File: src/rtl/shift_pack.sv
// Four-lane 3-bit symbol packer: accumulates six symbols per lane into 18-bit words,
// first symbol in [2:0]; a flush emits a right-justified, zero-padded partial word.
module shift_pack (
  input  logic        clk,
  input  logic        rst_n,
  input  logic [11:0] sym_in,
  input  logic        sym_valid,
  output logic        sym_ready,
  input  logic        flush,
  output logic [17:0] buffer1_o,
  output logic [17:0] buffer2_o,
  output logic [17:0] buffer3_o,
  output logic [17:0] buffer4_o,
  output logic [2:0]  word_len,
  output logic        word_valid,
  input  logic        word_ready
);

  localparam int SYM_W = 3;
  localparam int LANES = 4;

  logic [17:0] r_acc [LANES];
  logic [17:0] r_buf [LANES];
  logic [2:0]  r_cnt;
  logic [2:0]  r_len;
  logic        r_word_valid;

  logic        w_slot_free;
  logic        w_sym_acc;
  logic        w_flush_acc;
  logic        w_emit;
  logic [2:0]  w_k;
  logic [4:0]  w_sh_amt;
  logic [17:0] w_shift [LANES];
  logic [17:0] w_word  [LANES];

  assign w_slot_free = !r_word_valid || word_ready;
  assign sym_ready   = w_slot_free || (r_cnt < 3'd5 && !flush);
  assign w_sym_acc   = sym_valid && sym_ready;
  assign w_flush_acc = flush && w_slot_free;
  assign w_k         = r_cnt + {2'b00, w_sym_acc};
  // A symbol at cnt == 5 is only accepted when the slot is free, so no full word is ever lost.
  assign w_emit      = (w_sym_acc && r_cnt == 3'd5) || (w_flush_acc && w_k != 3'd0);

  // Right-justify k held symbols: shift down by 3*(6-k).
  always_comb begin
    // NOTE: every always_comb output gets a default first so no latch is inferred.
    w_sh_amt = 5'd0;
    case (w_k)
      3'd1:    w_sh_amt = 5'd15;
      3'd2:    w_sh_amt = 5'd12;
      3'd3:    w_sh_amt = 5'd9;
      3'd4:    w_sh_amt = 5'd6;
      3'd5:    w_sh_amt = 5'd3;
      default: w_sh_amt = 5'd0;
    endcase
  end

  always_comb begin
    for (int i = 0; i < LANES; i++) begin
      w_shift[i] = {sym_in[SYM_W*i +: SYM_W], r_acc[i][17:3]};
      w_word[i]  = (w_sym_acc ? w_shift[i] : r_acc[i]) >> w_sh_amt;
    end
  end

  always_ff @(posedge clk or negedge rst_n) begin
    if (!rst_n) begin
      // NOTE: sequential state uses non-blocking assignments only.
      for (int i = 0; i < LANES; i++) begin
        r_acc[i] <= '0;
        r_buf[i] <= '0;
      end
      r_cnt        <= '0;
      r_len        <= '0;
      r_word_valid <= 1'b0;
    end else if (w_emit) begin
      for (int i = 0; i < LANES; i++) begin
        r_acc[i] <= '0;
        r_buf[i] <= w_word[i];
      end
      r_cnt        <= '0;
      r_len        <= w_k;
      r_word_valid <= 1'b1;
    end else begin
      if (w_sym_acc) begin
        for (int i = 0; i < LANES; i++) r_acc[i] <= w_shift[i];
        r_cnt <= r_cnt + 3'd1;
      end
      if (r_word_valid && word_ready) r_word_valid <= 1'b0;
    end
  end

  assign buffer1_o  = r_buf[0];
  assign buffer2_o  = r_buf[1];
  assign buffer3_o  = r_buf[2];
  assign buffer4_o  = r_buf[3];
  assign word_len   = r_len;
  assign word_valid = r_word_valid;

endmodule

File: config.mk
export PLATFORM = asap7
export DESIGN_NAME = shift_pack
export DESIGN_NICKNAME = d
export VERILOG_FILES = /design/src/rtl/shift_pack.sv
export SDC_FILE = /design/constraint.sdc
export NUM_CORES = 1
export LEC_CHECK = 0
export ABC_CLOCK_PERIOD_IN_PS = 910
export BUFFER_PORTS_ARGS = -buffer_cell BUFx2_ASAP7_75t_R
export CORE_MARGIN = 1.2
export CORE_UTILIZATION = 40
export CORNER = WC
export CTS_BUF_LIST = BUFx2_ASAP7_75t_R
export DETAILED_ROUTE_END_ITERATION = 7
export PLACE_DENSITY = 0.6
export SKIP_LAST_GASP = 1
export SLEW_MARGIN = 20
export SYNTH_ARGS = -nofsm -noshare
export SYNTH_HDL_FRONTEND = slang
export SYNTH_SLANG_ARGS = --single-unit
File: constraint.sdc
# times in ps, capacitances in fF
create_clock -name clk -period 910 [get_ports clk]
set_input_delay 136.5 -clock clk [delete_from_list [all_inputs] [get_ports clk]]
set_output_delay 136.5 -clock clk [all_outputs]
set_load 10 [all_outputs]
==> out/summary.txt, run 1 <==
===========================================================================================
Run status                                                                     complete, no violations
Final global-route overflow total                                                         0
CTS Buffer Depth                                                                          2
Warnings, synthesis                                                                       1
Pwr per Cell Area                                                              6340 mW/mm^2
Wire length of the first global-routing pass                                        6.95 mm
Core Box Area                                                                     424 sq um
Clock network fraction of total power                                                  7.0%
Average vias per placed instance                                                       8.61
Final Power                                                                         1150 uW
Most frequent cells in the layout                                              DFFASRHQNx1_ASAP7_75t_R, TIEHIx1_ASAP7_75t_R, INVx1_ASAP7_75t_R, OA211x2_ASAP7_75t_R, BUFx2_ASAP7_75t_R
Number of buffers added by the clock tree synthesis step                                 17
Antenna fix cells                                                                         0
Vias                                                                                  14.0k
Final critical-path required period                                                  769 ps
Dpl cells                                                                              1586
Leak pwr                                                                            1.68 uW
HPWL Detailed                                                                       3.42 mm
Die area                                                                          535 sq um
Critical Path, Cell by Cell                                                    AO21x1 -> AO21x2 -> BUFx5 -> BUFx2
Classification of the worst setup path                                         flop to output pin
Post-synthesis average cell area                                                0.127 sq um
Maximum clock rate                                                                 1.30 GHz
Avg WL per Cell                                                                     2.91 um
Peak ir drop on the vdd network                                                     2280 uV
Synth area leader                                                              DFFASRHQNx1_ASAP7_75t_R
CTS sink cnt                                                                            151
Number of rows created at floorplan                                                      76
I/O Pins                                                                                 94
Die Span X                                                                          23.1 um
Required time worst endpoint                                                         774 ps
Util after Layout                                                                     42.9%
Starting Density                                                                      40.5%
Max Cap Viol                                                                              0
Worst setup EP type                                                              output pin
Detailed Routing Iterations Pass 1                                                        4
Peak fanout along the critical path                                                      59
Y dimension of the die                                                              23.1 um
Sequential share of power                                                             22.8%
Nets                                                                                   1477
Internal power consumption                                                           554 uW
Total routing usage reported by global routing                                        10.4%
Residual DRC                                                                              0
Maximum number of pins on one net before global-route repair                             78
Final worst slack                                                                    141 ps
Remaining antenna violation count                                                         0
Setup clock skew after layout                                                       14.3 ps
HP Class                                                                       input pin to async pin
Vias in the first global route                                                        11.5k
Layout cell share with drive strength beyond 1                                        29.1%
Post-CTS Repair Setup Buffers                                                             0
Placement-stage worst setup slack                                                   98.1 ps
Setup_tns                                                                              0 ps
Crit path buf inv count                                                                   2
Biggest area contributors in the synthesized netlist                           DFFASRHQNx1_ASAP7_75t_R, OA211x2_ASAP7_75t_R, BUFx2_ASAP7_75t_R
Synthesis-stage register bit count                                                      151
Wirelength, routed                                                                  4.73 mm
Register area share after synthesis                                                   33.3%
Switching portion of total power                                                      51.9%
Post-CTS sizing                                                                           0
Signal arrival time at the worst endpoint                                            633 ps
Critical path's top delay family                                               buffers and inverters
Worst max-slew margin expressed relative to the limit                                 23.2%
Portion of the clock cycle consumed by the worst path in the final layout             84.5%
Worst-path clk slew                                                                   68 ps
Number of library cell types mapped by synthesis                                         41
Post-synthesis instance area                                                      172 sq um
Clock Tree Root                                                                BUFx2_ASAP7_75t_R
Biggest cell delay along the critical path                                           172 ps
Slowest-stage cell, CP                                                         DFFASRHQNx1_ASAP7_75t_R
R2R Setup Slk                                                                        157 ps
Signed area change from the synthesized netlist to the final layout                   5.96%
Final RePlAce weighted congestion                                                     0.594
Worst-skew pair later-pin latency                                                    139 ps
Combinational group share of total power                                              70.2%
Synth Instances                                                                        1349
Setup repair after global routing missed its margin                                      no
Critical path startpoint category                                                      flop
Number of buffers inserted for hold repair after clock tree synthesis                     1
Count of endpoints failing hold in the final timing report                                0
Number of port buffers                                                                   93
Number of failing setup endpoints in the final timing report                              0
Slew of the pin with the lowest slew margin                                          246 ps
Number of levels the H-tree was split into                                                4
Number of design-rule violations left by the first detailed-router iteration            517
TritonCTS clock tree                                                                   done
Final Slew Violations                                                                     0
P_sw                                                                                 600 uW
Number of standard cells in the final layout excluding fillers                         1624
Area share of the leading cell type in the synthesized netlist                        33.3%
===========================================================================================
[worst paths after layout]
check	cells past startpoint	end	from
max	4	sym_ready	r_cnt[1]
min	2	buffer1_o[10]	rst_n
max reg2reg	12	buffer3_o[1]	r_cnt[0]
min reg2reg	1	r_acc[20]	r_acc[23]
max in group asynchronous	5	r_acc[40]	rst_n
min in group clk	3	r_acc[17]	sym_in[11]
[logic make-up (layout without fill, tap and decap cells)]
family	count (synthesis)	count (layout)	synth area share [%]
buffers and inverters	338	311	12.5
other	1	151	0.0255
AO/OA/AOI/OAI	467	467	33.5
XOR/XNOR	1	1	0.0933
flip-flops	151	151	33.3
AND/OR/NAND/NOR	391	391	20.6
[Yosys cell counts, drive strengths merged]
| cell | n |
|---|---|
| BUF | 194 |
| DFFASRHQN | 151 |
| INV | 144 |
| OA211 | 130 |
| NAND2 | 104 |
| AO21 | 97 |
| AND3 | 84 |
| OR3 | 73 |
| AO221 | 48 |
| AND2 | 40 |
| OA21 | 32 |
| OAI22 | 29 |
| NOR2 | 27 |
| AO32 | 26 |
| OR2 | 26 |
| AOI21 | 24 |
| AOI211 | 20 |
| OR4 | 16 |
| AO22 | 11 |
| NAND3 | 10 |
| OAI21 | 10 |
| AND4 | 9 |
| AO222 | 8 |
| AOI22 | 8 |
| AO211 | 7 |
| AOI221 | 7 |
| OA22 | 6 |
| OA31 | 2 |
| AO31 | 1 |
| NOR3 | 1 |
| OA221 | 1 |
| OR5 | 1 |
| TIEHI | 1 |
| XOR2 | 1 |
[per-layer routing]
metal  wire [um]  up-vias  GRT usage (%)
M4           557       80           2.56
M6             0        0              0
M3          2170     1099           19.0
M7             0        -              0
M1             -     4879              -
M2          1940     7930           27.7
M5            61        0           1.67
[through the flow]
stage / cell area (sq um) / hold slack, ps
after CTS: 181 / 23.6
after global placement: 178 / 84.2
after detailed placement: 178 / 84.9
after floorplan: 178 / 79.1
final: 182 / 21.0
after global routing: 182 / 11.1
[power by group through the flow]
stage          logic [uW]  clock network, uW  registers, uW
6_report              811               80.5            264
5_1_grt               840               86.3            268
4_1_cts               802               81.5            264
3_5_place_dp          801                  0            268
3_3_place_gp          799                  0            268
2_1_floorplan         723                  0            255
[final cells by class]
cell class / count / area [sq um]
Timing Repair Buffer: 136 / 12.0
Clock buffer: 18 / 1.31
Fill cell: 2244 / 242
Tap cell: 152 / 4.43
Tie cell: 151 / 6.60
Sequential cell: 151 / 57.2
Inverter: 144 / 6.31
Clock inverter: 13 / 1.01
Multi-Input combinational cell: 859 / 93.2
[registers in the layout (all words and copies together) (netlist names)]
register,cells
buffer1_o,18
buffer3_o,18
word_len,3
buffer4_o,18
buffer2_o,18
word_valid,1
r_cnt,3
r_acc,72
Power figures use the tool's default switching activity.
==> run 2, diff against run 1 <==
--- a/config.mk
+++ b/config.mk
@@ -5,7 +5,8 @@
 export SDC_FILE = /design/constraint.sdc
 export NUM_CORES = 1
 export LEC_CHECK = 0
-export ABC_CLOCK_PERIOD_IN_PS = 910
+export ABC_AREA = 1
+export ABC_CLOCK_PERIOD_IN_PS = 790
 export BUFFER_PORTS_ARGS = -buffer_cell BUFx2_ASAP7_75t_R
 export CORE_MARGIN = 1.2
 export CORE_UTILIZATION = 40
==> constraint.sdc (replaced) <==
# times in ps, capacitances in fF
create_clock -name clk -period 790 [get_ports clk]
set_input_delay 118.5 -clock clk [delete_from_list [all_inputs] [get_ports clk]]
set_output_delay 118.5 -clock clk [all_outputs]
set_load 10 [all_outputs]
==> run 2 against run 1 <==
Against the previous run: first-iteration DRC count fell by 47%; synthesized cell count fell by 1.0%; count of clock-buffer cells in the layout rose by 3; register-to-register slack got worse by 76 ps; via count fell by 13%; power rose by 24%; hold slack improved by 5.5 ps; cell area rose by 0.74%; core utilization rose by 1.6 points; sequential share of layout area fell by 0.23 points; clock power rose by 15%; highest routed layer unchanged.
==> out/summary.txt, run 2 <==
===========================================================================================
Run status                                                                     complete, no violations
CTS Buffer Depth                                                                          2
Proportion of synthesized flip-flops having asynchronous set or reset                  100%
Layout cell share with drive strength beyond 1                                        19.9%
Average vias per placed instance                                                       7.15
Post-CTS Repair Setup Buffers                                                             0
Final Slew Violations                                                                     0
Routed wl M4                                                                         307 um
Number of design-rule violations left by the first detailed-router iteration            272
Final global-route overflow total                                                         0
Wire length of the first global-routing pass                                        5.80 mm
Length of routed wiring on M2                                                       1.72 mm
Required time worst endpoint                                                         897 ps
Number of rows created at floorplan                                                      75
Y dimension of the die                                                              22.8 um
Peak ir drop on the vdd network                                                     3230 uV
Crit path buf inv count                                                                   2
Worst max-slew margin expressed relative to the limit                                 23.2%
Share of the synthesized area in compound gates (AO/OA/AOI/OAI)                       31.4%
Setup_tns                                                                              0 ps
Worst Hold Slack                                                                    26.5 ps
Synth area leader                                                              DFFASRHQNx1_ASAP7_75t_R
Starting Density                                                                      40.6%
Register with the highest flop count                                                  r_acc
Slowest-stage cell, CP                                                         DFFASRHQNx1_ASAP7_75t_R
Number of buffers added by the clock tree synthesis step                                 17
Leak pwr                                                                            1.83 uW
Pwr per Cell Area                                                              7840 mW/mm^2
Remaining antenna violation count                                                         0
Peak fanout along the critical path                                                      59
I/O Pins                                                                                 94
Number of flip-flops in the largest register                                             72
Maximum number of pins on one net before global-route repair                             77
Max Cap Viol                                                                              0
Worst setup EP type                                                                    flop
Maximum clock rate                                                                 1.41 GHz
TritonCTS clock tree                                                                   done
Number of port buffers                                                                   93
Avg WL per Cell                                                                     2.20 um
Die Span X                                                                          22.8 um
Leading cell type by number of instances after synthesis                       OAI21x1_ASAP7_75t_R
Core Box Area                                                                     412 sq um
Slew of the pin with the lowest slew margin                                          246 ps
Final RePlAce weighted congestion                                                     0.560
Setup clock skew after layout                                                       13.6 ps
Critical path's top delay family                                               simple AND/OR/NAND/NOR gates
Number of levels the H-tree was split into                                                4
Largest family of logic cells by synthesized area                              compound AO/OA/AOI/OAI gates
Post-synthesis instance area                                                      167 sq um
Antenna fix cells                                                                         0
Dominant cell type by count on the critical path                               AOI21x1_ASAP7_75t_R
Dominant register cell in the synthesized netlist                              DFFASRHQNx1_ASAP7_75t_R
HP Class                                                                       input pin to async pin
Most frequent cells in the layout                                              OAI21x1_ASAP7_75t_R, DFFASRHQNx1_ASAP7_75t_R, TIEHIx1_ASAP7_75t_R, INVx1_ASAP7_75t_R, NOR2x1_ASAP7_75t_R
Die area                                                                          522 sq um
Critical path origin                                                               r_cnt[1]
Most frequent standard cell in the layout excluding fill and tap cells         OAI21x1_ASAP7_75t_R
Total routing usage reported by global routing                                        8.57%
Classification of the worst setup path                                         flop to flop
Setup repair after global routing missed its margin                                      no
Critical Path, Cell by Cell                                                    AOI21x1 -> OAI21x1 -> NAND3x2 -> XOR2x2 -> AOI21x1 -> NOR2x1 -> BUFx6f -> BUFx6f -> AND2x2 -> AOI21x1 -> NAND2x1
Vias in the first global route                                                        10.4k
Biggest cell delay along the critical path                                           133 ps
Dpl cells                                                                              1659
Count of endpoints failing hold in the final timing report                                0
Number of library cell types mapped by synthesis                                         29
Leading post-synthesis cells by instance count                                 OAI21x1_ASAP7_75t_R, DFFASRHQNx1_ASAP7_75t_R, INVx1_ASAP7_75t_R, NOR2x1_ASAP7_75t_R, NAND2x1_ASAP7_75t_R
Synth Instances                                                                        1335
Portion of the clock cycle consumed by the worst path in the final layout             89.7%
Area share of fa/ha/maj cells after synthesis                                            0%
Detailed Routing Iterations Pass 1                                                        6
Nets                                                                                   1548
Parity-gate share of the synthesized area counting xor and xnor cells                0.288%
Final critical-path required period                                                  708 ps
Warnings, synthesis                                                                       1
Worst-skew pair later-pin latency                                                    136 ps
Synthesis-stage register bit count                                                      151
Wirelength, routed                                                                  3.72 mm
Vias                                                                                  12.1k
Signal arrival time at the worst endpoint                                            816 ps
CTS sink cnt                                                                            151
Number of standard cells in the final layout excluding fillers                         1694
Worst-path clk slew                                                                   63 ps
Biggest area contributors in the synthesized netlist                           DFFASRHQNx1_ASAP7_75t_R, OAI21x1_ASAP7_75t_R, AOI21x1_ASAP7_75t_R
Area share of the leading cell type in the synthesized netlist                        34.2%
Residual DRC                                                                              0
Critical path startpoint category                                                      flop
Clock Tree Root                                                                BUFx2_ASAP7_75t_R
Post-synthesis share of cell area spent on and, or, nand and nor gates                24.4%
Signed area change from the synthesized netlist to the final layout                   9.69%
Number of failing setup endpoints in the final timing report                              0
Post-synthesis average cell area                                                0.125 sq um
Register area share after synthesis                                                   34.2%
M3 Routed Length                                                                    1.64 mm
Startpoint of the worst register-to-register path                                  r_cnt[1]
HPWL Detailed                                                                       2.81 mm
R2R Setup Slk                                                                         82 ps
===========================================================================================
[run 2: cell types whose count changed in the layout (fill, tap and decap cells not counted), sizes merged, moves of 14 or more]
cell,previous run,this run
AND2,40,94
AND3,84,64
AO221,48,0
AOI21,24,114
AOI211,20,6
NAND2,104,118
NOR2,27,142
OA211,130,0
OAI21,10,185
OAI22,29,12
OR2,26,1
OR3,73,3
OR4,16,0
[run 2: worst min-delay path: stages]
cell and delay (ps):
BUFx2_ASAP7_75t_R 19, BUFx2_ASAP7_75t_R 24, BUFx6f_ASAP7_75t_R 59
[run 2: routing by layer]
layer | vias up | global-route usage, % | part of all wire (%)
M7 | - | 0 | 0
M4 | 59 | 1.78 | 8.2
M2 | 6821 | 23.8 | 46
M6 | 0 | 0 | 0
M3 | 628 | 14.8 | 44
M1 | 4610 | - | -
M5 | 0 | 1.80 | 1.6
[run 2: repair_timing]
item | 4_1_cts | 5_1_grt
hold buffers | 1 | 2
gates resized for setup | 0 | 0
endpoints found under the hold margin | 40 | 19
[run 2: report_power, final]
part | switching, uW | total, uW | internal, uW
registers | 23.4 | 234 | 210
clock network | 65.8 | 92.6 | 26.7
logic | 761 | 1110 | 348
total | 851 | 1440 | 585
[run 2: path summary, 6_finish.rpt]
path,end,cells past startpoint
max reg2reg,buffer3_o[2],11
max in group asynchronous,r_acc[63],4
max,buffer3_o[2],11
min in group clk,word_valid,4
min,buffer4_o[16],3
min reg2reg,buffer1_o[16],1
[run 2: per-stage QoR]
step	power, uW	util [%]	instance area [sq um]	setup WS (ps)
4_1_cts	1440	44.5	183	89.5
5_1_grt	1500	44.5	183	56.3
3_5_place_dp	1350	43.8	181	76.4
3_3_place_gp	1350	43.8	181	83.6
6_report	1440	44.5	183	81.6
2_1_floorplan	1200	-	174	170
[run 2: cell type report]
class,instances,area [sq um]
fillers,2212,229
multi-input cells,913,93.8
flip-flops and latches,151,57.2
repair buffers,146,12.2
inverters,151,6.68
tie cells,151,6.60
well taps,150,4.37
clock buffers,21,1.53
clock inverters,11,0.933
[run 2: cell families after synthesis]
logic type	after synthesis
AO/OA/AOI/OAI	465
AND/OR/NAND/NOR	445
buffers and inverters	270
other	1
flip-flops	151
XOR/XNOR	3
